Note: the PDK is modified. The flow below ran on IHP SG13G2 with a modified .lib file, in which the cells' delays, pin capacitances and power were randomly rescaled. The results are therefore not those of the original IHP SG13G2. The other PDK files (.lef, .gds, wire RC) are unchanged.

[config.mk]
export PLATFORM = ihp-sg13g2
export DESIGN_NAME = host_cmd_ctrl_flat
export DESIGN_NICKNAME = d
export VERILOG_FILES = /design/src/rtl/host_cmd_ctrl_pkg.sv /design/src/rtl/host_cmd_ctrl_if.sv /design/src/rtl/host_cmd_ctrl_timeout.sv /design/src/rtl/host_cmd_ctrl.sv /design/src/flat_wrapper.sv
export SDC_FILE = /design/constraint.sdc
export NUM_CORES = 1
export LEC_CHECK = 0
export ABC_AREA = 1
export ABC_CLOCK_PERIOD_IN_PS = 1650
export BUFFER_PORTS_ARGS = -buffer_cell sg13g2_buf_4
export CAP_MARGIN = 20
export CORE_UTILIZATION = 60
export DETAILED_ROUTE_END_ITERATION = 6
export LIB_FILES = /design/modified/sg13g2_stdcell_typ_1p20V_25C.lib
export PLACE_DENSITY = 0.87
export SLEW_MARGIN = 20
export SYNTH_ARGS = -nofsm -noshare
export SYNTH_HDL_FRONTEND = slang
export SYNTH_HIERARCHICAL = 1
export SYNTH_SLANG_ARGS = --single-unit
[constraint.sdc]
create_clock -name clk -period 1.65 [get_ports clk]
set_clock_uncertainty 0.15 [all_clocks]
set_input_delay 0.33 -clock clk [delete_from_list [all_inputs] [get_ports clk]]
set_output_delay 0.33 -clock clk [all_outputs]
set_load 0.01 [all_outputs]
[src/rtl/host_cmd_ctrl_pkg.sv]
// Shared definitions for the UART host command controller.
// Opcodes and FSM state encoding.
package ie_defs;

    localparam logic [7:0] CMD_WRITE = 8'h02;
    localparam logic [7:0] CMD_READ  = 8'h03;
    localparam logic [7:0] CMD_HALT  = 8'h06;
    localparam logic [7:0] CMD_RUN   = 8'h07;

    typedef enum logic [2:0] {
        ST_IDLE,
        ST_ADDR_HI,
        ST_ADDR_LO,
        ST_DATA,
        ST_BUS,
        ST_TX_WAIT
    } host_cmd_state_t;

    function automatic logic in_payload(host_cmd_state_t s);
        return (s == ST_ADDR_HI) || (s == ST_ADDR_LO) ||
               (s == ST_DATA);
    endfunction

endpackage

[src/rtl/host_cmd_ctrl_if.sv]
// CPU memory bus port between the host controller and the bus slave.
// Level request, one-cycle ack, read data valid with ack.
interface host_cmd_ctrl_if;
    logic        bus_req;
    logic        bus_we;
    logic [15:0] bus_addr;
    logic [7:0]  bus_wdata;
    logic        bus_ack;
    logic [7:0]  bus_rdata;

    modport master (
        output bus_req, bus_we, bus_addr, bus_wdata,
        input  bus_ack, bus_rdata
    );

    modport slave (
        input  bus_req, bus_we, bus_addr, bus_wdata,
        output bus_ack, bus_rdata
    );
endinterface

[src/rtl/host_cmd_ctrl_timeout.sv]
// Saturating inter-byte idle counter for partially received commands.
// expired stays high until cleared.
module host_timeout_ctr #(
    parameter int TIMEOUT_CYCLES = 250000
) (
    input  logic clk,
    input  logic rst,
    input  logic clr,
    input  logic en,
    output logic expired
);
    localparam int W = $clog2(TIMEOUT_CYCLES + 1);
    localparam logic [W-1:0] LIM = W'(TIMEOUT_CYCLES);

    logic [W-1:0] cnt;

    always_ff @(posedge clk) begin
        if (rst || clr)
            cnt <= '0;
        else if (en && cnt != LIM)
            cnt <= cnt + 1'b1;
    end

    assign expired = (cnt == LIM);
endmodule

[src/rtl/host_cmd_ctrl.sv]
// UART host command decoder: write/read CPU bus bytes, halt/run CPU.
// One bus transaction per command; read data goes back via UART_TX.
module host_cmd_ctrl
    import ie_defs::*;
#(
    parameter int          TIMEOUT_CYCLES = 250000,
    parameter logic [7:0]  RD_ERR_BYTE    = 8'hFF
) (
    input  logic       clk,
    input  logic       rst,
    input  logic       rx_valid,
    input  logic [7:0] rx_data,
    output logic       tx_start,
    output logic [7:0] tx_data,
    input  logic       tx_active,
    host_cmd_ctrl_if.master bus,
    output logic       cpu_halt,
    output logic       cmd_err
);
    host_cmd_state_t state_q, state_d;

    logic        is_rd_q;
    logic [15:0] addr_q;
    logic [7:0]  wdata_q;
    logic [7:0]  tx_q;
    logic        halt_q, halt_d;
    logic        err_q, err_d;
    logic        txs_q, txs_d;
    logic        op_rw, ld_hi, ld_lo, ld_dat;
    logic        ld_rd, ld_fail;
    logic        expired;
    logic        payload;

    assign payload = in_payload(state_q);

    host_timeout_ctr #(
        .TIMEOUT_CYCLES(TIMEOUT_CYCLES)
    ) u_to (
        .clk    (clk),
        .rst    (rst),
        .clr    (!payload || rx_valid),
        .en     (payload && !rx_valid),
        .expired(expired)
    );

    always_ff @(posedge clk) begin
        if (rst)
            state_q <= ST_IDLE;
        else
            state_q <= state_d;
    end

    always_comb begin
        state_d = state_q;
        halt_d  = halt_q;
        err_d   = 1'b0;
        txs_d   = 1'b0;
        op_rw   = 1'b0;
        ld_hi   = 1'b0;
        ld_lo   = 1'b0;
        ld_dat  = 1'b0;
        ld_rd   = 1'b0;
        ld_fail = 1'b0;
        unique case (state_q)
            ST_IDLE: begin
                if (rx_valid) begin
                    unique case (rx_data)
                        CMD_WRITE,
                        CMD_READ: begin
                            op_rw   = 1'b1;
                            state_d = ST_ADDR_HI;
                        end
                        CMD_HALT: halt_d = 1'b1;
                        CMD_RUN:  halt_d = 1'b0;
                        default:  err_d  = 1'b1;
                    endcase
                end
            end
            ST_ADDR_HI: begin
                if (rx_valid) begin
                    ld_hi   = 1'b1;
                    state_d = ST_ADDR_LO;
                end else if (expired) begin
                    err_d   = 1'b1;
                    state_d = ST_IDLE;
                end
            end
            ST_ADDR_LO: begin
                if (rx_valid) begin
                    ld_lo   = 1'b1;
                    state_d = is_rd_q ? ST_BUS : ST_DATA;
                end else if (expired) begin
                    err_d   = 1'b1;
                    state_d = ST_IDLE;
                end
            end
            ST_DATA: begin
                if (rx_valid) begin
                    ld_dat  = 1'b1;
                    state_d = ST_BUS;
                end else if (expired) begin
                    err_d   = 1'b1;
                    state_d = ST_IDLE;
                end
            end
            ST_BUS: begin
                err_d = rx_valid;
                // Running CPU owns the bus: reject, but still answer reads.
                if (!halt_q) begin
                    err_d   = 1'b1;
                    ld_fail = is_rd_q;
                    state_d = is_rd_q ? ST_TX_WAIT : ST_IDLE;
                end else if (bus.bus_ack) begin
                    ld_rd   = is_rd_q;
                    state_d = is_rd_q ? ST_TX_WAIT : ST_IDLE;
                end
            end
            ST_TX_WAIT: begin
                err_d = rx_valid;
                if (!tx_active) begin
                    txs_d   = 1'b1;
                    state_d = ST_IDLE;
                end
            end
            default: state_d = ST_IDLE;
        endcase
    end

    always_ff @(posedge clk) begin
        if (rst) begin
            is_rd_q <= 1'b0;
            addr_q  <= '0;
            wdata_q <= '0;
            tx_q    <= '0;
            halt_q  <= 1'b0;
            err_q   <= 1'b0;
            txs_q   <= 1'b0;
        end else begin
            halt_q <= halt_d;
            err_q  <= err_d;
            txs_q  <= txs_d;
            if (op_rw)
                is_rd_q <= (rx_data == CMD_READ);
            if (ld_hi)
                addr_q[15:8] <= rx_data;
            if (ld_lo)
                addr_q[7:0] <= rx_data;
            if (ld_dat)
                wdata_q <= rx_data;
            if (ld_rd)
                tx_q <= bus.bus_rdata;
            else if (ld_fail)
                tx_q <= RD_ERR_BYTE;
        end
    end

    assign bus.bus_req   = (state_q == ST_BUS) && halt_q;
    assign bus.bus_we    = (state_q == ST_BUS) && !is_rd_q;
    assign bus.bus_addr  = addr_q;
    assign bus.bus_wdata = wdata_q;

    assign tx_start = txs_q;
    assign tx_data  = tx_q;
    assign cpu_halt = halt_q;
    assign cmd_err  = err_q;
endmodule

[src/flat_wrapper.sv]
// flat-port wrapper written by rule: the top's interface ports become plain ports
module host_cmd_ctrl_flat import ie_defs::*;
#(
    parameter int          TIMEOUT_CYCLES = 250000,
    parameter logic [7:0]  RD_ERR_BYTE    = 8'hFF
)
  (clk, rst, rx_valid, rx_data, tx_start, tx_data, tx_active, cpu_halt, cmd_err, bus_bus_req, bus_bus_we, bus_bus_addr, bus_bus_wdata, bus_bus_ack, bus_bus_rdata);
  host_cmd_ctrl_if bus_i ();
  input  logic clk;
  input  logic rst;
  input  logic rx_valid;
  input  logic [7:0] rx_data;
  output logic tx_start;
  output logic [7:0] tx_data;
  input  logic tx_active;
  output logic cpu_halt;
  output logic cmd_err;
  output wire logic [$bits(bus_i.bus_req)-1:0] bus_bus_req;
  output wire logic [$bits(bus_i.bus_we)-1:0] bus_bus_we;
  output wire logic [$bits(bus_i.bus_addr)-1:0] bus_bus_addr;
  output wire logic [$bits(bus_i.bus_wdata)-1:0] bus_bus_wdata;
  input wire logic [$bits(bus_i.bus_ack)-1:0] bus_bus_ack;
  input wire logic [$bits(bus_i.bus_rdata)-1:0] bus_bus_rdata;
  assign bus_bus_req = bus_i.bus_req;
  assign bus_bus_we = bus_i.bus_we;
  assign bus_bus_addr = bus_i.bus_addr;
  assign bus_bus_wdata = bus_i.bus_wdata;
  assign bus_i.bus_ack = bus_bus_ack;
  assign bus_i.bus_rdata = bus_bus_rdata;
  host_cmd_ctrl #(.TIMEOUT_CYCLES(TIMEOUT_CYCLES), .RD_ERR_BYTE(RD_ERR_BYTE)) u_core (.clk(clk), .rst(rst), .rx_valid(rx_valid), .rx_data(rx_data), .tx_start(tx_start), .tx_data(tx_data), .tx_active(tx_active), .bus(bus_i), .cpu_halt(cpu_halt), .cmd_err(cmd_err));
endmodule
[ihp-sg13g2_excerpts/config.mk]
# Some lines of ihp-sg13g2/config.mk
# A value set with ?= is a default, which the design's own settings replace.
export DONT_USE_CELLS += \
sg13g2_lgcp_1 \
sg13g2_sighold \
sg13g2_slgcp_1 \
sg13g2_dfrbp_2
export MIN_ROUTING_LAYER    ?= Metal2
export MAX_ROUTING_LAYER    ?= Metal5
[ihp-sg13g2_excerpts/tech.lef]
# Some lines of ihp-sg13g2/lef/sg13g2_tech.lef
LAYER Metal2
  TYPE ROUTING ;
  DIRECTION VERTICAL ;
  PITCH 0.48 ;
  WIDTH 0.20 ;
END Metal2
LAYER Metal3
  TYPE ROUTING ;
  DIRECTION HORIZONTAL ;
  PITCH 0.42 ;
  WIDTH 0.20 ;
END Metal3
LAYER Metal4
  TYPE ROUTING ;
  DIRECTION VERTICAL ;
  PITCH 0.48 ;
  WIDTH 0.20 ;
END Metal4
LAYER Metal5
  TYPE ROUTING ;
  DIRECTION HORIZONTAL ;
  PITCH 0.42 ;
  WIDTH 0.20 ;
END Metal5
# Some lines of ihp-sg13g2/lef/sg13g2_stdcell.lef
SITE CoreSite
  CLASS CORE ;
  SIZE 0.48 BY 3.78 ;
END CoreSite
[ihp-sg13g2_excerpts/setRC.tcl]
# Some lines of ihp-sg13g2/setRC.tcl
# Resistance in kohm and capacitance in pF, per um of wire. Final timing uses extracted values instead.
set_layer_rc -layer Metal2 -resistance 2.53519E-03 -capacitance 1.69121E-04
set_layer_rc -layer Metal3 -resistance 1.54329E-03 -capacitance 1.82832E-04
set_layer_rc -layer Metal4 -resistance 6.31424E-04 -capacitance 1.66454E-04
set_layer_rc -layer Metal5 -resistance 6.84051E-04 -capacitance 8.57431E-05
set_wire_rc -signal -resistance 2.07259E-03 -capacitance 1.73072E-04
set_wire_rc -clock -resistance 2.48603E-03 -capacitance 1.44812E-04
[ihp-sg13g2_excerpts/modified/cells.lib]
/* Modified .lib (not the original IHP SG13G2 values) */
/* An excerpt, not the whole library; the values are the modified ones that the flow read. Cells:
   for some kinds of gate, the type with the most instances after synthesis (run 1). It also covers
   part of the worst setup path after layout (run 1). Some of that path's arcs have their delay
   table, with only the index points near the path's slews and loads. Further tables are examples,
   with their first few index points only. Everything else is left out. */
/* /design/modified/sg13g2_stdcell_typ_1p20V_25C.lib (modified) */
library (sg13g2_stdcell_typ_1p20V_25C) {
  delay_model : table_lookup;
  capacitive_load_unit (1,pf);
  leakage_power_unit : "1pW";
  time_unit : "1ns";
  voltage_unit : "1V";
  input_threshold_pct_fall : 50;
  input_threshold_pct_rise : 50;
  nom_voltage : 1.2;
  output_threshold_pct_fall : 50;
  output_threshold_pct_rise : 50;
  slew_lower_threshold_pct_fall : 20;
  slew_lower_threshold_pct_rise : 20;
  slew_upper_threshold_pct_fall : 80;
  slew_upper_threshold_pct_rise : 80;
  power_lut_template (POWER_7x7ds1) {
    variable_1 : input_transition_time;
    variable_2 : total_output_net_capacitance;
  }
  lu_table_template (TIMING_DELAY_7x7ds1) {
    variable_1 : input_net_transition;
    variable_2 : total_output_net_capacitance;
  }
  power_lut_template (passive_POWER_7x1ds1) {
    variable_1 : input_transition_time;
  }
  cell (sg13g2_a21oi_1) {
    area : 9.072;
    cell_leakage_power : 60.6728;
    pin (Y) {
      direction : "output";
      function : "!((A1*A2)+B1)";
      max_capacitance : 0.3;
      timing () {
        related_pin : "A1";
        timing_sense : negative_unate;
        timing_type : combinational;
        cell_rise (TIMING_DELAY_7x7ds1) {
          index_1 ("0.0186, 0.0966, 0.174");
          index_2 ("0.001, 0.0234");
          values ( \
            "0.0492557, 0.187638", \
            "0.0762802, 0.22172", \
            "0.0910734, 0.250375" \
          );
        }
      }
    }
    pin (A1) {
      direction : "input";
      capacitance : 0.00319476;
    }
    pin (A2) {
      direction : "input";
      capacitance : 0.00323246;
    }
    pin (B1) {
      direction : "input";
      capacitance : 0.00305099;
    }
  }
  cell (sg13g2_and2_1) {
    area : 9.072;
    cell_leakage_power : 93.5748;
    pin (X) {
      direction : "output";
      function : "(A*B)";
      max_capacitance : 0.3;
      timing () {
        related_pin : "A";
        timing_sense : positive_unate;
        timing_type : combinational;
        cell_rise (TIMING_DELAY_7x7ds1) {
          index_1 ("0.0186, 0.0966, 0.174");
          index_2 ("0.001, 0.0234, 0.039");
          values ( \
            "0.0497231, 0.101311, 0.134089", \
            "0.0738654, 0.126184, 0.158904", \
            "0.0897082, 0.142646, 0.175536" \
          );
        }
      }
    }
    pin (A) {
      direction : "input";
      capacitance : 0.00233916;
    }
    pin (B) {
      direction : "input";
      capacitance : 0.00233323;
    }
  }
  cell (sg13g2_buf_1) {
    area : 7.2576;
    cell_leakage_power : 45.23;
    pin (X) {
      direction : "output";
      function : "A";
      max_capacitance : 0.3;
    }
    pin (A) {
      direction : "input";
      capacitance : 0.00208232;
    }
  }
  cell (sg13g2_buf_4) {
    area : 14.5152;
    pin (X) {
      direction : "output";
      function : "A";
      max_capacitance : 1.2;
      timing () {
        related_pin : "A";
        timing_sense : positive_unate;
        timing_type : combinational;
        cell_rise (TIMING_DELAY_7x7ds1) {
          index_1 ("0.0186, 0.0966");
          index_2 ("0.001, 0.0936, 0.156");
          values ( \
            "0.0396831, 0.0820243, 0.106677", \
            "0.0630347, 0.106038, 0.130562" \
          );
        }
      }
    }
    pin (A) {
      direction : "input";
      capacitance : 0.00340598;
    }
  }
  cell (sg13g2_dfrbpq_1) {
    area : 48.9888;
    cell_leakage_power : 372.677;
    pin (Q) {
      direction : "output";
      function : "IQ";
      max_capacitance : 0.3;
      timing () {
        related_pin : "CLK";
        timing_sense : non_unate;
        timing_type : rising_edge;
        cell_fall (TIMING_DELAY_7x7ds1) {
          index_1 ("0.0186, 0.0966");
          index_2 ("0.0234, 0.039");
          values ( \
            "0.135927, 0.158425", \
            "0.160454, 0.183042" \
          );
        }
      }
    }
    pin (CLK) {
      direction : "input";
      capacitance : 0.00249271;
      internal_power () {
        rise_power (passive_POWER_7x1ds1) {
          index_1 ("0.0186, 0.0966, 0.174");
          values ( \
            "0.0111573, 0.0107671, 0.0107938" \
          );
        }
      }
    }
    pin (D) {
      direction : "input";
      capacitance : 0.00127766;
    }
    pin (RESET_B) {
      direction : "input";
      capacitance : 0.00457799;
    }
    ff (IQ,IQN) {
      clear : "RESET_B'";
      clocked_on : "CLK";
      next_state : "D";
    }
  }
  cell (sg13g2_inv_1) {
    area : 5.4432;
    cell_leakage_power : 22.0511;
    pin (Y) {
      direction : "output";
      function : "!(A)";
      max_capacitance : 0.3;
      timing () {
        related_pin : "A";
        timing_sense : negative_unate;
        timing_type : combinational;
        cell_rise (TIMING_DELAY_7x7ds1) {
          index_1 ("0.0186, 0.0966");
          index_2 ("0.001, 0.0234");
          values ( \
            "0.01748, 0.0721624", \
            "0.0338584, 0.108272" \
          );
        }
      }
    }
    pin (A) {
      direction : "input";
      capacitance : 0.00209324;
    }
  }
  cell (sg13g2_nand2_1) {
    area : 7.2576;
    cell_leakage_power : 28.436;
    pin (Y) {
      direction : "output";
      function : "!(A*B)";
      max_capacitance : 0.3;
      timing () {
        related_pin : "A";
        timing_sense : negative_unate;
        timing_type : combinational;
        cell_fall (TIMING_DELAY_7x7ds1) {
          index_1 ("0.0186, 0.0966");
          index_2 ("0.001, 0.0234, 0.039");
          values ( \
            "0.019597, 0.0806923, 0.122124", \
            "0.0344053, 0.107639, 0.149615" \
          );
        }
      }
      internal_power () {
        related_pin : "B";
        rise_power (POWER_7x7ds1) {
          index_1 ("0.0186, 0.0966, 0.174");
          index_2 ("0.001, 0.0234, 0.039");
          values ( \
            "0.0012468, 0.0013411, 0.00132532", \
            "0.00114929, 0.00125409, 0.00125741", \
            "0.00122365, 0.00121467, 0.00123839" \
          );
        }
      }
    }
    pin (A) {
      direction : "input";
      capacitance : 0.00268391;
    }
    pin (B) {
      direction : "input";
      capacitance : 0.00276965;
    }
  }
  cell (sg13g2_nor2_1) {
    area : 7.2576;
    cell_leakage_power : 41.4618;
    pin (Y) {
      direction : "output";
      function : "!(A+B)";
      max_capacitance : 0.3;
      timing () {
        related_pin : "B";
        timing_sense : negative_unate;
        timing_type : combinational;
        cell_rise (TIMING_DELAY_7x7ds1) {
          index_1 ("0.0186, 0.0966");
          index_2 ("0.001, 0.0234");
          values ( \
            "0.0258739, 0.122555", \
            "0.0425724, 0.148327" \
          );
        }
      }
      internal_power () {
        related_pin : "B";
        rise_power (POWER_7x7ds1) {
          index_1 ("0.0186, 0.0966, 0.174");
          index_2 ("0.001, 0.0234");
          values ( \
            "0.00135263, 0.00160562", \
            "0.00130212, 0.00145224", \
            "0.00139542, 0.00143885" \
          );
        }
      }
    }
    pin (A) {
      direction : "input";
      capacitance : 0.00237173;
    }
    pin (B) {
      direction : "input";
      capacitance : 0.00227687;
    }
  }
  cell (sg13g2_nor2_2) {
    area : 10.8864;
    pin (Y) {
      direction : "output";
      function : "!(A+B)";
      max_capacitance : 0.3;
      timing () {
        related_pin : "A";
        timing_sense : negative_unate;
        timing_type : combinational;
        cell_rise (TIMING_DELAY_7x7ds1) {
          index_1 ("0.0186, 0.0966");
          index_2 ("0.001, 0.0234, 0.039");
          values ( \
            "0.0287581, 0.0775282, 0.110639", \
            "0.0457915, 0.0999355, 0.133627" \
          );
        }
      }
    }
    pin (A) {
      direction : "input";
      capacitance : 0.00452659;
    }
    pin (B) {
      direction : "input";
      capacitance : 0.00437137;
    }
  }
  cell (sg13g2_o21ai_1) {
    area : 9.072;
    cell_leakage_power : 45.5904;
    pin (Y) {
      direction : "output";
      function : "!((A1+A2)*B1)";
      max_capacitance : 0.3;
      timing () {
        related_pin : "A1";
        timing_sense : negative_unate;
        timing_type : combinational;
        cell_rise (TIMING_DELAY_7x7ds1) {
          index_1 ("0.0186, 0.0966, 0.174");
          index_2 ("0.001, 0.0234, 0.039");
          values ( \
            "0.0588205, 0.196792, 0.291266", \
            "0.0839065, 0.225308, 0.320031", \
            "0.100218, 0.249713, 0.344783" \
          );
        }
      }
    }
    pin (A1) {
      direction : "input";
      capacitance : 0.00320297;
    }
    pin (A2) {
      direction : "input";
      capacitance : 0.00317357;
    }
    pin (B1) {
      direction : "input";
      capacitance : 0.00304915;
    }
  }
  cell (sg13g2_tiehi) {
    area : 7.2576;
    cell_leakage_power : 34.8397;
    pin (L_HI) {
      direction : "output";
      function : "1";
    }
  }
}
Results with the modified .lib:
After elaboration in Yosys (flattened, before gate mapping)
Cells that the tools add are included.

word-level totals
  register bits after elaboration = 57
  latch bits = 0
  bits in writable memories = 0
  memory bits (read-only) = 0
  output and inout port bits = 37
  logic and storage cells = 81
  memories kept = 0

cells by class
  add/sub/neg operators = 1
  multipliers = 0
  div/mod/pow operators = 0
  order comparisons = 0
  equality and inequality tests = 15
  shift operators = 0
  mux-type cells = 34
  bitwise operators = 1
  reduce and logical (&&, ||, !) cells = 20

operators by type and width
  cell                     number
  $mux W3                  11
  $add A18 B1 Y18 const B  1
  $eq A18 B18 Y1 const B   1
  $mux W1                  18
  $ne A18 B18 Y1 const B   1
  $pmux W3 S6              1
  $eq A8 B2 Y1 const B     2
  $eq A8 B3 Y1 const B     2
  $mux W8                  2
  $eq A3 B2 Y1 const B     2
  $eq A3 B3 Y1 const B     2
  $ne A2 B2 Y1 const B     3
  $logic_and A1 B1 Y1      4
  $logic_or A1 B1 Y1       4
  $pmux W1 S4              1
  $reduce_and A4 Y1        1
  $reduce_bool A2 Y1       2
  $reduce_or A2 Y1         2
  $reduce_or A4 Y1         1
  $eq A3 B1 Y1 const B     1
  $logic_not A1 Y1         3
  $logic_not A3 Y1         1
  $ne A3 B3 Y1 const B     1
  $reduce_and A3 Y1        1
  other kinds (3)          3

Longest topological paths before layout
Gate-level depths: netlist (run 1).

  depth in word-level cells = 6
  depth in mapped cells = 13

By module
The synthesis (run 1) kept the hierarchy.

by module, submodules not included
  module            times used  cells an instance  area each (sq um)  seq. area each (sq um)
  host_cmd_ctrl     1           222                3371.2             1910.6
  host_timeout_ctr  1           144                1899.7             881.8

Worst setup path before layout (run 1)
Ideal clock, no wire load.

  path type = input to register
  start = input port rx_valid
  end = register u_core.u_to.cnt[15]
  setup time = 0.073 ns
  data arrival time = 0.793 ns
  setup slack = 0.634 ns
  stages = 8
  path buffers = 0
  cells stage by stage = nor3_1 -> nand4_1 -> nor2b_2 -> nand3_1 -> nand2_1 -> nand2_2 -> nand2_2 -> inv_2

between the ends
  longest elaborated chain between the ends = 3

RTL lines
  what                  RTL line                     RTL
  start, declared       flat_wrapper.sv:11           input logic rx_valid;
  $logic_not A1 Y1      host_cmd_ctrl.sv:42          .en (payload && !rx_valid),
  $logic_and A1 B1 Y1   host_cmd_ctrl.sv:42
  $logic_and A1 B1 Y1   host_cmd_ctrl_timeout.sv:20  else if (en && cnt != LIM)
  end signal, assigned  host_cmd_ctrl_timeout.sv:21  cnt <= cnt + 1'b1;
  end, declared         host_cmd_ctrl_timeout.sv:15  logic [W-1:0] cnt;

Several ways; a longest one is shown, not always the timed one.
A chain may end at the register's enable or synchronous reset.

Worst setup path in the final report (run 1)
  start = register u_core.state_q[0]
  end = output port bus_bus_req

between the ends
  longest elaborated chain between the ends = 2

RTL lines
  what                    RTL line              RTL
  start, declared         host_cmd_ctrl.sv:20   host_cmd_state_t state_q, state_d;
  start signal, assigned  host_cmd_ctrl.sv:50   state_q <= state_d;
  $eq A3 B3 Y1            host_cmd_ctrl.sv:157  assign bus.bus_req = (state_q == ST_BUS) && halt_q;
  $logic_and A1 B1 Y1     host_cmd_ctrl.sv:157
  end, declared           flat_wrapper.sv:18    output wire logic [$bits(bus_i.bus_req)-1:0] bus_bus_req;

Every way passes these cells.

The excerpt's cells in the synthesized netlist (run 1)
cells by type
  cell type                      number  area (sq um)
  nor2_1                         84      609.6
  dfrbpq_1                       57      2792.4
  nand2_1                        45      326.6
  inv_1                          41      223.2
  o21ai_1                        20      181.4
  a21oi_1                        8       72.6
  buf_1                          6       43.5
  nor2_2                         5       54.4
  tiehi                          2       14.5
  and2_1                         1       9.1
  types not in the excerpt (14)  97      943.5
  all cells                      366     5270.8

Cell delays on the worst setup path of the routed design (run 1)
With extracted wires. A load is pins plus wire; the timer also models wire resistance, so a delay can differ from the table's value at that load.

launch
  path type = register to output
  clock arrival at the launching flip-flop = 0.1653 ns

arc by arc
  cell type  timing arc  edge in and out  wire delay to the input (ns)  input slew (ns)  load (pF)  cell delay (ns)
  dfrbpq_1   CLK->Q      rise->fall       0.0000                        0.0160           0.0318     0.1471
  nor2_2     A->Y        fall->rise       0.0003                        0.0670           0.0201     0.0837
  nand2_1    A->Y        rise->fall       0.0002                        0.0731           0.0117     0.0631
  nor2_1     B->Y        fall->rise       0.0002                        0.0542           0.0098     0.0731
  buf_4      A->X        rise->rise       0.0001                        0.0731           0.0189     0.0642

end of the path
  data arrival time = 0.5975 ns
  required time = 1.1700 ns
  setup slack = 0.5725 ns

Results with the modified .lib:
==> results of run 1 <==
==> Yosys cell counts, drive strengths merged <==
library cell   n  area share, %
a21oi          8            1.4
and2           1           0.17
buf            8            1.2
dfrbpq        57             53
inv           51            5.9
nand2         49            7.0
nand2b         4           0.69
nand3         24            4.1
nand3b         1           0.24
nand4          6            1.2
nor2          89             13
nor2b          8            1.7
nor3          35            6.3
nor4           3           0.83
o21ai         20            3.4
tiehi          2           0.28
==> cells in the final DEF (no fill, tap or decap), types with 4 or more instances in the layout <==
cell and n:
a21oi_1 8, buf_1 12, buf_2 7, buf_4 58, buf_8 16, dfrbpq_1 57, inv_1 41, inv_2 6
inv_4 4, nand2_1 45, nand2_2 4, nand2b_1 4, nand3_1 24, nand4_1 6, nor2_1 84, nor2_2 5
nor2b_1 4, nor2b_2 4, nor3_1 33, o21ai_1 20, tiehi 57
==> cell families (layout without fill, tap and decap cells) <==
group,Yosys count,count (layout),synth area share [%]
and+or+nand+nor,220,220,34.9
buffers and inverters,59,144,7.06
DFF,57,57,53.0
AOI/OAI and AO/OA,28,28,4.82
other,2,57,0.275
==> final cells by class <==
class	instances	area, um^2
inverters	51	310
tie cells	57	414
flip-flops and latches	57	2790
fillers	329	1470
multi-input cells	248	2090
repair buffers	69	914
clock buffers	24	455
==> tightest hold or removal path, cell delays in order (launching register included) <==
cell	delay [ns]
dfrbpq_1	0.11
nor2_1	0.04
nor3_1	0.02
==> stage by stage <==
step	hold slack (ns)	utilization [%]	power (mW)	instance area, um^2	setup slack (ns)
final	0.0420	82.6	3.66	6980	0.572
after floorplan	0.0292	-	2.24	5670	0.634
after CTS	0.0452	82.6	3.68	6980	0.571
after global routing	0.0576	82.6	3.80	6980	0.485
after detailed placement	0.0422	77.2	2.43	6520	0.480
after global placement	0.0393	77.2	2.42	6520	0.516
==> per-layer routing <==
| layer | wire (um) | vias up | GRT usage, % |
|---|---|---|---|
| Metal1 | - | 1433 | - |
| Metal4 | 367 | 0 | 0.260 |
| Metal2 | 5730 | 1165 | 24.9 |
| Metal5 | 0 | - | 0 |
| Metal3 | 4190 | 75 | 13.2 |
==> report_power, final <==
part	switching, mW	internal [mW]	total [mW]
Clock	0.378	0.859	1.24
Combinational	0.212	0.153	0.364
Sequential	0.0402	2.02	2.06
==> registers in the layout, summed over array words and instances (netlist names) <==
register and count:
u_core/is_rd_q 1, u_core/tx_start 1, u_core/bus.bus_wdata 8, u_core/cmd_err 1, u_core/bus.bus_addr 16, u_core/cpu_halt 1, u_core/u_to/cnt 18, u_core/tx_data 8
u_core/state_q 3
==> worst max-delay path by stage <==
| stage | cells past startpoint | start | end |
|---|---|---|---|
| after floorplan | 8 | rx_valid | u_core/u_to/cnt[15]$_SDFFE_PP0P_ |
| final | 4 | u_core/state_q[0]$_SDFFE_PP0P_ | bus_bus_req |
| after global routing | 8 | u_core/state_q[0]$_SDFFE_PP0P_ | u_core/u_to/cnt[4]$_SDFFE_PP0P_ |
| after detailed placement | 7 | rx_valid | u_core/u_to/cnt[16]$_SDFFE_PP0P_ |
| after global placement | 9 | rx_valid | u_core/u_to/cnt[5]$_SDFFE_PP0P_ |
| after CTS | 4 | u_core/state_q[0]$_SDFFE_PP0P_ | bus_bus_req |
==> impl_metrics.prom, run 1 <==
# TYPE chip_impl_metric gauge
chip_impl_info{name="status",value="complete, but fails checks"} 1
chip_impl_info{name="violations",value="max-fanout violations"} 1
chip_impl_metric{name="tns",unit="ns"} 0
chip_impl_metric{name="finalSetupViolations",unit=""} 0
chip_impl_metric{name="floorplan.die.height",unit="um"} 129
chip_impl_metric{name="max_slew.worst_pin.slew",unit="ns"} 0.170
chip_impl_info{name="tritoncts_clock_tree",value="built"} 1
chip_impl_metric{name="hold_path_depth",unit=""} 2
chip_impl_metric{name="critPathArrivalTime",unit="ns"} 0.60
chip_impl_metric{name="final_max_slew_viol_count",unit=""} 0
chip_impl_metric{name="drv_fanout",unit=""} 1
chip_impl_metric{name="cts-htree-levels",unit=""} 4
chip_impl_metric{name="post_layout_nonfiller_instances",unit=""} 506
chip_impl_info{name="r2r_start",value="u_core/state_q[0]$_SDFFE_PP0P_"} 1
chip_impl_info{name="worst_hold_path.endpoint",value="u_core/bus.bus_wdata[1]$_SDFFE_PP0P_"} 1
chip_impl_info{name="critical_path_end_type",value="output port"} 1
chip_impl_metric{name="post-route-period-util",unit="%"} 65.3
chip_impl_metric{name="maxClockFrequency",unit="GHz"} 0.928
chip_impl_metric{name="initialDrtViolationCount",unit=""} 183
chip_impl_metric{name="min_period",unit="ns"} 1.08
chip_impl_metric{name="clk_latency",unit="ns"} 0.17
chip_impl_metric{name="port_buffers",unit=""} 57
chip_impl_metric{name="cts.hold.buffers_added",unit=""} 0
chip_impl_info{name="critical_path_start_type",value="flip-flop"} 1
chip_impl_metric{name="floorplan.io_pins",unit=""} 58
chip_impl_metric{name="reg2reg_slack",unit="ns"} 0.62
chip_impl_metric{name="detailedRoute.firstPassIterationCount",unit=""} 4
chip_impl_metric{name="wl_per_cell",unit="um"} 20.3
chip_impl_metric{name="dieArea",unit="um^2"} 16600
chip_impl_metric{name="tapCellCount",unit=""} 0
chip_impl_metric{name="num_cts_buffers",unit=""} 17
chip_impl_metric{name="grt_pass1_wl",unit="um"} 16600
chip_impl_metric{name="worst-r2r-cell-count",unit=""} 7
chip_impl_metric{name="mappedNetlistArea",unit="um^2"} 5270
chip_impl_metric{name="initial_core_util",unit="%"} 62.4
chip_impl_metric{name="pin_count_of_the_biggest_net_entering_global_routing",unit=""} 17
chip_impl_metric{name="cts.sink_count",unit=""} 57
chip_impl_info{name="hold_path.startpoint",value="u_core/bus.bus_wdata[1]$_SDFFE_PP0P_"} 1
chip_impl_metric{name="grt_pass1_vias",unit=""} 2672
chip_impl_metric{name="irDropWorstVdd",unit="mV"} 5.48
chip_impl_metric{name="total_of_warnings_raised_by_yosys",unit=""} 5
chip_impl_metric{name="hold_violations",unit=""} 0
chip_impl_metric{name="static-leakage-power",unit="nW"} 77.7
chip_impl_metric{name="yosysSeqAreaShare",unit="%"} 53.0
chip_impl_metric{name="synth_register_bits",unit=""} 57
chip_impl_metric{name="route.detailed.vias_per_inst",unit=""} 5.28
chip_impl_metric{name="route.detailed.drc",unit=""} 0
chip_impl_metric{name="buffer_depth_of_the_longest_clock_path",unit=""} 2
chip_impl_metric{name="post_cts.repair.setup_buffers",unit=""} 0
chip_impl_info{name="hold_class",value="reg -> reg"} 1
chip_impl_metric{name="drv_cap",unit=""} 0
chip_impl_metric{name="core_region_area",unit="um^2"} 8450
chip_impl_metric{name="path_buf_inv",unit=""} 1
chip_impl_metric{name="path_max_fanout",unit=""} 6
chip_impl_metric{name="num_rows",unit=""} 24
chip_impl_info{name="crit-reg2reg-capture",value="u_core/u_to/cnt[16]$_SDFFE_PP0P_"} 1
chip_impl_info{name="crit_slowest_cell",value="dfrbpq_1"} 1
chip_impl_info{name="grt_setup_unrepaired",value="false"} 1
chip_impl_metric{name="groute.usage.overall",unit="%"} 9.21
chip_impl_metric{name="initial_antenna_violation_count",unit=""} 0
chip_impl_metric{name="place.detailed.hpwl",unit="um"} 7970
chip_impl_info{name="crit_path_cell_trace",value="nor2_2 > nand2_1 > nor2_1 > buf_4"} 1
chip_impl_info{name="clk_root_buffer_cell",value="buf_4"} 1
chip_impl_info{name="timing.critical_path.max_delay_family",value="simple AND/OR/NAND/NOR gates"} 1
chip_impl_metric{name="max_stage_delay",unit="ns"} 0.15
chip_impl_metric{name="die_width",unit="um"} 129
chip_impl_metric{name="place_inst",unit=""} 482
chip_impl_metric{name="globalRoute.totalOverflow",unit=""} 0
chip_impl_metric{name="clkSlewWorstSetupHoldPaths",unit="ns"} 0.02
chip_impl_metric{name="cp.required",unit="ns"} 1.17
chip_impl_metric{name="synthesis.area_per_instance",unit="um^2"} 14.4
chip_impl_metric{name="synthCells",unit=""} 366
chip_impl_metric{name="postCtsResizedCells",unit=""} 0
chip_impl_metric{name="synthDistinctLibCells",unit=""} 24
chip_impl_info{name="worst-setup-path-type",value="reg -> out"} 1
chip_impl_metric{name="totalWireLength",unit="um"} 10300
chip_impl_metric{name="postRouteAntennaNets",unit=""} 0
chip_impl_metric{name="slew-limit-headroom",unit="%"} 93.2
chip_impl_metric{name="antenna-diode-count",unit=""} 0
chip_impl_metric{name="syn_to_final_growth",unit="%"} 32.4
chip_impl_metric{name="power.density",unit="nW/um^2"} 525
chip_impl_metric{name="final_weighted_congestion_in_routability_driven_placement",unit=""} 0.510
chip_impl_metric{name="drive_gt1_share",unit="%"} 21.1
chip_impl_metric{name="detailroute.via_count",unit=""} 2673
chip_impl_metric{name="design.final.nets",unit=""} 522
Power figures use the tool's default switching activity.
==> run 2, diff against run 1 <==
--- a/config.mk
+++ b/config.mk
@@ -5,14 +5,14 @@
 export SDC_FILE = /design/constraint.sdc
 export NUM_CORES = 1
 export LEC_CHECK = 0
-export ABC_AREA = 1
-export ABC_CLOCK_PERIOD_IN_PS = 1650
+export ABC_AREA = 0
+export ABC_CLOCK_PERIOD_IN_PS = 1000
 export BUFFER_PORTS_ARGS = -buffer_cell sg13g2_buf_4
 export CAP_MARGIN = 20
-export CORE_UTILIZATION = 60
+export CORE_UTILIZATION = 56
 export DETAILED_ROUTE_END_ITERATION = 6
 export LIB_FILES = /design/modified/sg13g2_stdcell_typ_1p20V_25C.lib
-export PLACE_DENSITY = 0.87
+export PLACE_DENSITY = 0.82
 export SLEW_MARGIN = 20
 export SYNTH_ARGS = -nofsm -noshare
 export SYNTH_HDL_FRONTEND = slang
==> constraint.sdc (replaced) <==
create_clock -name clk -period 1 [get_ports clk]
set_clock_uncertainty 0.15 [all_clocks]
set_input_delay 0.2 -clock clk [delete_from_list [all_inputs] [get_ports clk]]
set_output_delay 0.2 -clock clk [all_outputs]
set_load 0.01 [all_outputs]
Results with the modified .lib:
==> run 2 against run 1 <==
  * The flow finishes with violations (max-fanout violations, negative setup slack)
  * Global-route usage decreased by 0.86 points
  * Critical endpoint is now u_core/u_to/cnt[10]$_SDFFE_PP0P_
  * First-iteration DRC count grew 16%
  * Combinational power increased by 68%
  * Via count decreased by 4.6%
  * Core utilization decreased by 4.0 points
  * Synthesized cell count shrank 17%
  * Wire length up 0.69%
==> impl_metrics.prom, run 2 <==
# TYPE chip_impl_metric gauge
chip_impl_info{name="status",value="complete, but fails checks"} 1
chip_impl_info{name="violations",value="max-fanout violations, negative setup slack"} 1
chip_impl_info{name="critical_path_start_type",value="flip-flop"} 1
chip_impl_metric{name="core_region_area",unit="um^2"} 9250
chip_impl_metric{name="mappedNetlistArea",unit="um^2"} 5430
chip_impl_metric{name="irDropWorstVdd",unit="mV"} 6.75
chip_impl_metric{name="hold_violations",unit=""} 0
chip_impl_metric{name="detailroute.via_count",unit=""} 2549
chip_impl_metric{name="num_rows",unit=""} 25
chip_impl_metric{name="antenna-diode-count",unit=""} 0
chip_impl_metric{name="finalSetupViolations",unit=""} 8
chip_impl_info{name="tritoncts_clock_tree",value="built"} 1
chip_impl_metric{name="largest_register_ffs",unit=""} 18
chip_impl_info{name="crit_path_cell_trace",value="nor2_2 > nor2_2 > nand2_2 > inv_4 > nand4_1 > buf_2 > or4_1 > buf_4 > or3_2 > a21oi_1"} 1
chip_impl_metric{name="initial_antenna_violation_count",unit=""} 0
chip_impl_info{name="final_cell_mix",value="buf_4 (60), tiehi (57), dfrbpq_1 (56), nor2_1 (33), buf_1 (32)"} 1
chip_impl_metric{name="port_buffers",unit=""} 57
chip_impl_metric{name="wl_per_cell",unit="um"} 22.3
chip_impl_metric{name="path_buf_inv",unit=""} 3
chip_impl_metric{name="n_fill_cell",unit=""} 392
chip_impl_metric{name="post-route-period-util",unit="%"} 105
chip_impl_metric{name="stdcell_area",unit="um^2"} 7280
chip_impl_metric{name="clk_latency",unit="ns"} 0.17
chip_impl_metric{name="grt_pass1_vias",unit=""} 2654
chip_impl_metric{name="path_max_fanout",unit=""} 7
chip_impl_metric{name="syn_to_final_growth",unit="%"} 34.0
chip_impl_metric{name="slew-limit-headroom",unit="%"} 94.1
chip_impl_info{name="cell_mode_on_critical_path",value="nor2_2"} 1
chip_impl_metric{name="initialDrtViolationCount",unit=""} 212
chip_impl_metric{name="tapCellCount",unit=""} 0
chip_impl_metric{name="final_weighted_congestion_in_routability_driven_placement",unit=""} 0.488
chip_impl_metric{name="synthDistinctLibCells",unit=""} 39
chip_impl_metric{name="final_max_slew_viol_count",unit=""} 0
chip_impl_metric{name="drv_fanout",unit=""} 1
chip_impl_metric{name="buffer_depth_of_the_longest_clock_path",unit=""} 2
chip_impl_info{name="worst-setup-path-type",value="reg -> reg"} 1
chip_impl_metric{name="timing.final.ws_setup",unit="ns"} -0.0479
chip_impl_metric{name="place_area",unit="um^2"} 6660
chip_impl_info{name="timing.critical_path.max_delay_family",value="simple AND/OR/NAND/NOR gates"} 1
chip_impl_metric{name="report.power.total",unit="mW"} 5.90
chip_impl_metric{name="detailedRoute.firstPassIterationCount",unit=""} 4
chip_impl_metric{name="drive_gt1_share",unit="%"} 26.9
chip_impl_info{name="layout.cells.most_common",value="buf_4"} 1
chip_impl_info{name="post-synth-top-count-cell",value="dfrbpq_1"} 1
chip_impl_metric{name="grt_pass1_wl",unit="um"} 16500
chip_impl_info{name="crit-reg2reg-capture",value="u_core/u_to/cnt[10]$_SDFFE_PP0P_"} 1
chip_impl_metric{name="worst-r2r-cell-count",unit=""} 10
chip_impl_info{name="r2r_start",value="u_core/state_q[0]$_SDFFE_PP0P_"} 1
chip_impl_metric{name="synthCells",unit=""} 302
chip_impl_metric{name="min_period",unit="ns"} 1.05
chip_impl_metric{name="postRouteAntennaNets",unit=""} 0
chip_impl_metric{name="clkSlewWorstSetupHoldPaths",unit="ns"} 0.01
chip_impl_metric{name="drv_cap",unit=""} 0
chip_impl_info{name="clk_root_buffer_cell",value="buf_4"} 1
chip_impl_metric{name="critPathArrivalTime",unit="ns"} 0.98
chip_impl_info{name="regMostFlops",value="u_core/u_to/cnt"} 1
chip_impl_info{name="grt_setup_unrepaired",value="true"} 1
chip_impl_metric{name="pin_count_of_the_biggest_net_entering_global_routing",unit=""} 17
chip_impl_metric{name="total_of_warnings_raised_by_yosys",unit=""} 5
chip_impl_metric{name="cp.depth",unit=""} 10
chip_impl_metric{name="num_cts_buffers",unit=""} 17
chip_impl_metric{name="reg2reg_slack",unit="ns"} -0.05
chip_impl_metric{name="max_slew.worst_pin.slew",unit="ns"} 0.147
chip_impl_metric{name="max_stage_delay",unit="ns"} 0.17
chip_impl_metric{name="yosysSeqAreaShare",unit="%"} 51.4
chip_impl_metric{name="initial_core_util",unit="%"} 58.7
chip_impl_metric{name="route.detailed.vias_per_inst",unit=""} 5.48
chip_impl_metric{name="synthesis.area_per_instance",unit="um^2"} 18.0
chip_impl_info{name="synth_top_cells_by_area",value="dfrbpq_1 (51%), mux2_1 (6.7%), nor2_1 (4.5%)"} 1
chip_impl_info{name="cp-startpoint",value="u_core/state_q[0]$_SDFFE_PP0P_"} 1
chip_impl_metric{name="globalRoute.totalOverflow",unit=""} 0
chip_impl_info{name="yosysTopAreaCell",value="dfrbpq_1"} 1
chip_impl_metric{name="maxClockFrequency",unit="GHz"} 0.954
chip_impl_info{name="hold_class",value="in -> reg"} 1
chip_impl_info{name="synthFlopType",value="dfrbpq_1"} 1
chip_impl_metric{name="power.density",unit="nW/um^2"} 811
chip_impl_metric{name="cts-htree-levels",unit=""} 4
chip_impl_metric{name="place.detailed.hpwl",unit="um"} 7810
chip_impl_metric{name="totalWireLength",unit="um"} 10400
chip_impl_metric{name="design.final.nets",unit=""} 481
chip_impl_info{name="crit_slowest_cell",value="or4_1"} 1
chip_impl_metric{name="dieArea",unit="um^2"} 17800
chip_impl_metric{name="groute.usage.overall",unit="%"} 8.35
chip_impl_metric{name="cts.sink_count",unit=""} 57
chip_impl_metric{name="post-synth-top-area-fraction",unit="%"} 51.4
chip_impl_metric{name="synth_register_bits",unit=""} 57
chip_impl_metric{name="floorplan.io_pins",unit=""} 58
chip_impl_metric{name="floorplan.die.height",unit="um"} 133
chip_impl_metric{name="die_width",unit="um"} 133
chip_impl_info{name="critPathCapture",value="u_core/u_to/cnt[10]$_SDFFE_PP0P_"} 1
chip_impl_metric{name="static-leakage-power",unit="nW"} 97.8
chip_impl_info{name="synth_top_cells_by_count",value="dfrbpq_1 (57), nor2_1 (34), nand2_1 (28)"} 1
chip_impl_info{name="critical_path_end_type",value="flip-flop"} 1
chip_impl_metric{name="cp.required",unit="ns"} 0.93
chip_impl_metric{name="route.detailed.drc",unit=""} 0
-- run 2: repair_timing --
item                                    4_1_cts  5_1_grt
hold endpoints to repair                      0        1
endpoints found under the setup margin        9       14
setup buffers                                 8        2
resized for setup                             6       14
pin swaps                                     7       16
gates cloned                                  0        0
hold buffers                                  0        1
-- run 2: kinds of logic (layout without fill, tap and decap cells) --
logic type                after synthesis  in the layout  share of synthesized area, %
other                                   2             57                         0.267
and+or+nand+nor                       150            150                          26.5
buffers and inverters                  28            136                          6.52
xor gates and xnor gates                8              8                          2.14
DFF                                    57             57                          51.4
AOI/OAI and AO/OA                      37             37                          6.48
muxes                                  20             20                          6.68
-- run 2: layout make-up --
| class | count | area (um^2) | area share (%) |
|---|---|---|---|
| multi-input cells | 215 | 2320 | 31.9 |
| clock buffers | 24 | 455 | 6.26 |
| repair buffers | 103 | 1230 | 17.0 |
| flip-flops and latches | 57 | 2790 | 38.4 |
| inverters | 9 | 56.2 | 0.773 |
| tie cells | 57 | 414 | 5.69 |
-- run 2: layer usage --
layer	global-route usage, %	wire length [um]	share of wire, %	vias to the layer above
Metal5	0	3	0.029	-
Metal4	0.238	354	3.4	2
Metal3	12.3	4310	42	72
Metal2	22.1	5690	55	1130
Metal1	-	-	-	1345
-- run 2: report_power, final --
group / internal, mW / switching (mW)
combinational: 0.287 / 0.324
sequential: 3.24 / 0.0255
clock: 1.42 / 0.607
-- run 2: how the worst min path moves through the flow --
stage	depth (start not counted)	endpoint	from	slack (ns)
floorplan	2	u_core/state_q[1]$_SDFFE_PP0P_	u_core/state_q[2]$_SDFFE_PP0P_	0.04
global placement	2	u_core/tx_data[5]$_SDFFE_PP0P_	u_core/tx_data[5]$_SDFFE_PP0P_	0.04
detailed placement	2	u_core/tx_data[2]$_SDFFE_PP0P_	u_core/tx_data[2]$_SDFFE_PP0P_	0.05
CTS	3	u_core/bus.bus_wdata[5]$_SDFFE_PP0P_	rx_data[5]	0.003
global route	3	u_core/tx_data[4]$_SDFFE_PP0P_	bus_bus_rdata[4]	0.004
finish	3	u_core/bus.bus_wdata[5]$_SDFFE_PP0P_	rx_data[5]	0.008
-- run 2: worst register-to-register path: stages, from the launching register on --
cell and delay (ns):
dfrbpq_2 0.12, nor2_2 0.03, nor2_2 0.05, nand2_2 0.04
inv_4 0.02, nand4_1 0.05, buf_2 0.05, or4_1 0.17
buf_4 0.06, or3_2 0.14, a21oi_1 0.09
-- run 2: through the flow --
stage	std cells	utilization [%]	hold WS (ns)	setup TNS (ns)	setup slack (ns)
finish	465	78.6	0.00833	-0.242	-0.0479
global route	465	78.6	0.00420	-0.636	-0.0882
CTS	465	77.8	0.00298	-0.132	-0.0322
detailed placement	433	72.0	0.0473	-0.881	-0.114
global placement	433	72.0	0.0448	-0.708	-0.0926
floorplan	357	-	0.0433	-0.399	-0.0861
==> run 3, diff against run 2 <==
--- a/config.mk
+++ b/config.mk
@@ -8,7 +8,6 @@
 export ABC_AREA = 0
 export ABC_CLOCK_PERIOD_IN_PS = 1000
 export BUFFER_PORTS_ARGS = -buffer_cell sg13g2_buf_4
-export CAP_MARGIN = 20
 export CORE_UTILIZATION = 56
 export DETAILED_ROUTE_END_ITERATION = 6
 export LIB_FILES = /design/modified/sg13g2_stdcell_typ_1p20V_25C.lib
==> constraint.sdc (replaced) <==
create_clock -name clk -period 1 [get_ports clk]
set_clock_uncertainty 0.15 [all_clocks]
set_input_delay 0 -clock clk [delete_from_list [all_inputs] [get_ports clk]]
set_output_delay 0 -clock clk [all_outputs]
set_load 0.01 [all_outputs]
Results with the modified .lib:
==> run 3 against run 2 <==
  * The flow still finishes with violations (max-fanout violations, negative setup slack)
  * Worst hold slack better by 0.0056 ns
  * Core utilization is 8.7 points higher
  * Combinational power is 41% higher
  * Maximum frequency is 7.4% lower
  * Critical endpoint is now u_core/u_to/cnt[17]$_SDFFE_PP0P_
  * Flip-flop and latch count stayed put
  * Sequential power hardly changed
==> impl_metrics.prom, run 3 (synthesis results as in run 2) <==
# TYPE chip_impl_metric gauge
chip_impl_info{name="status",value="complete, but fails checks"} 1
chip_impl_info{name="violations",value="max-fanout violations, negative setup slack"} 1
chip_impl_metric{name="groute.usage.overall",unit="%"} 10.1
chip_impl_metric{name="dieArea",unit="um^2"} 17800
chip_impl_metric{name="num_cts_buffers",unit=""} 17
chip_impl_metric{name="critPathArrivalTime",unit="ns"} 1.06
chip_impl_metric{name="slew-limit-headroom",unit="%"} 93.7
chip_impl_metric{name="largest_register_ffs",unit=""} 18
chip_impl_metric{name="floorplan.io_pins",unit=""} 58
chip_impl_metric{name="timing.final.ws_setup",unit="ns"} -0.131
chip_impl_metric{name="fin_util",unit="%"} 87.3
chip_impl_metric{name="syn_to_final_growth",unit="%"} 48.7
chip_impl_metric{name="drv_fanout",unit=""} 1
chip_impl_metric{name="power.clock.fraction",unit="%"} 34.8
chip_impl_metric{name="path_max_fanout",unit=""} 5
chip_impl_metric{name="postRouteAntennaNets",unit=""} 0
chip_impl_metric{name="drive_gt1_share",unit="%"} 25.9
chip_impl_info{name="final_cell_mix",value="buf_4 (62), tiehi (57), dfrbpq_1 (56), buf_1 (52), dlygate4sd3_1 (33)"} 1
chip_impl_metric{name="post_layout_nonfiller_instances",unit=""} 526
chip_impl_metric{name="final_max_slew_viol_count",unit=""} 0
chip_impl_metric{name="initial_antenna_violation_count",unit=""} 0
chip_impl_metric{name="static-leakage-power",unit="nW"} 81.1
chip_impl_metric{name="grt_pass1_vias",unit=""} 2936
chip_impl_metric{name="cts.sink_count",unit=""} 57
chip_impl_info{name="grt_setup_unrepaired",value="true"} 1
chip_impl_metric{name="design.final.nets",unit=""} 534
chip_impl_metric{name="tapCellCount",unit=""} 0
chip_impl_metric{name="intPower",unit="mW"} 5.20
chip_impl_metric{name="power.density",unit="nW/um^2"} 784
chip_impl_info{name="hold_class",value="in -> reg"} 1
chip_impl_metric{name="finalSetupViolations",unit=""} 14
chip_impl_metric{name="clk_latency",unit="ns"} 0.17
chip_impl_metric{name="detailedRoute.firstPassIterationCount",unit=""} 4
chip_impl_metric{name="globalRoute.totalOverflow",unit=""} 0
chip_impl_metric{name="floorplan.die.height",unit="um"} 133
chip_impl_metric{name="core_region_area",unit="um^2"} 9250
chip_impl_info{name="regMostFlops",value="u_core/u_to/cnt"} 1
chip_impl_metric{name="post-route-period-util",unit="%"} 113
chip_impl_info{name="clk_root_buffer_cell",value="buf_4"} 1
chip_impl_metric{name="stdcell_area",unit="um^2"} 8080
chip_impl_metric{name="final_weighted_congestion_in_routability_driven_placement",unit=""} 0.507
chip_impl_metric{name="initial_core_util",unit="%"} 58.7
chip_impl_metric{name="irDropWorstVdd",unit="mV"} 21.7
chip_impl_metric{name="max_slew.worst_pin.slew",unit="ns"} 0.157
chip_impl_metric{name="buffer_depth_of_the_longest_clock_path",unit=""} 2
chip_impl_metric{name="route.detailed.vias_per_inst",unit=""} 5.81
chip_impl_info{name="critical_path_end_type",value="flip-flop"} 1
chip_impl_metric{name="die_width",unit="um"} 133
chip_impl_metric{name="power.share.sequential",unit="%"} 51.6
chip_impl_info{name="worst-setup-path-type",value="reg -> reg"} 1
chip_impl_metric{name="pwr-share-comb",unit="%"} 13.6
chip_impl_metric{name="tns",unit="ns"} -1.35
chip_impl_metric{name="place_inst",unit=""} 433
chip_impl_metric{name="switching_share",unit="%"} 17.9
chip_impl_metric{name="min_period",unit="ns"} 1.13
chip_impl_metric{name="cts-htree-levels",unit=""} 4
chip_impl_info{name="critical_path_start_type",value="flip-flop"} 1
chip_impl_metric{name="report.power.total",unit="mW"} 6.33
chip_impl_metric{name="place_area",unit="um^2"} 6650
chip_impl_metric{name="hold_violations",unit=""} 0
chip_impl_metric{name="wl_per_cell",unit="um"} 25.9
chip_impl_metric{name="initialDrtViolationCount",unit=""} 254
chip_impl_metric{name="pin_count_of_the_biggest_net_entering_global_routing",unit=""} 17
chip_impl_info{name="tritoncts_clock_tree",value="built"} 1
chip_impl_metric{name="netSwitchingPower",unit="mW"} 1.13
chip_impl_metric{name="place.detailed.hpwl",unit="um"} 7980
chip_impl_info{name="layout.cells.most_common",value="buf_4"} 1
chip_impl_metric{name="n_fill_cell",unit=""} 278
chip_impl_metric{name="port_buffers",unit=""} 57
chip_impl_metric{name="maxClockFrequency",unit="GHz"} 0.884
chip_impl_metric{name="antenna-diode-count",unit=""} 0
chip_impl_metric{name="totalWireLength",unit="um"} 13600
chip_impl_metric{name="grt_pass1_wl",unit="um"} 19700
chip_impl_metric{name="clkSlewWorstSetupHoldPaths",unit="ns"} 0.02
chip_impl_metric{name="drv_cap",unit=""} 0
chip_impl_metric{name="num_rows",unit=""} 25
chip_impl_metric{name="route.detailed.drc",unit=""} 0
chip_impl_metric{name="cp.required",unit="ns"} 0.93
chip_impl_metric{name="detailroute.via_count",unit=""} 3057
run 3: cell types whose count changed in the layout (fill, tap and decap cells not counted), sizes merged:
cell	delta
dlygate4sd3	+32
buf	+28
dlygate4sd2	+1
run 3: per-stage QoR:
stage | setup WS [ns] | hold WS, ns
final | -0.131 | 0.0139
after global routing | -0.197 | 0.0118
after global placement | -0.0138 | -0.0490
after detailed placement | -0.0733 | -0.0495
after CTS | -0.0841 | 0.00167
after floorplan | -0.0504 | -0.0689
run 3: area by class of cell:
| type | count | area [um^2] | area share, % |
|---|---|---|---|
| flip-flops and latches | 57 | 2790 | 34.6 |
| multi-input cells | 215 | 2330 | 28.8 |
| clock buffers | 32 | 513 | 6.36 |
| repair buffers | 156 | 1970 | 24.4 |
| inverters | 9 | 56.2 | 0.696 |
| tie cells | 57 | 414 | 5.12 |
run 3: critical path, stage by stage, from the launching register on:
cell and delay (ns):
dfrbpq_1 0.12, nor2_2 0.03, nor2_2 0.04, buf_1 0.05
nand2_2 0.04, inv_4 0.02, nand4_1 0.10, buf_2 0.07
or4_1 0.18, buf_2 0.05, buf_1 0.03, o21ai_1 0.07
a21oi_1 0.08
run 3: worst paths after layout:
| path | startpoint | to | slack (ns) | depth (start not counted) |
|---|---|---|---|---|
| worst max-delay path | u_core/state_q[1]$_SDFFE_PP0P_ | u_core/u_to/cnt[17]$_SDFFE_PP0P_ | -0.13 | 12 |
| worst min-delay path | rx_data[3] | u_core/bus.bus_wdata[3]$_SDFFE_PP0P_ | 0.01 | 4 |
| worst max register to register | u_core/state_q[1]$_SDFFE_PP0P_ | u_core/u_to/cnt[17]$_SDFFE_PP0P_ | -0.13 | 12 |
| worst min register to register | u_core/bus.bus_wdata[4]$_SDFFE_PP0P_ | u_core/bus.bus_wdata[4]$_SDFFE_PP0P_ | 0.05 | 2 |
run 3: layer usage:
metal	up-vias	GRT usage [%]	wire length (um)
Metal4	5	0.503	1270
Metal2	1384	28.0	7180
Metal5	-	0	8
Metal3	206	13.9	5180
Metal1	1462	-	-
run 3: repair_timing:
item / CTS / global route
hold buffers: 36 / 0
hold endpoints to repair: 51 / 0
setup buffers: 21 / 9
endpoints found under the setup margin: 11 / 34
gates cloned: 0 / 0
pin swaps: 12 / 13
resized for setup: 7 / 27
run 3: power groups by stage:
stage,logic [mW],registers (mW),clock network [mW]
after floorplan,0.414,3.29,0
after global placement,0.567,3.28,0
after detailed placement,0.582,3.28,0
after CTS,0.750,3.27,2.21
after global routing,0.933,3.27,2.34
final,0.860,3.27,2.20
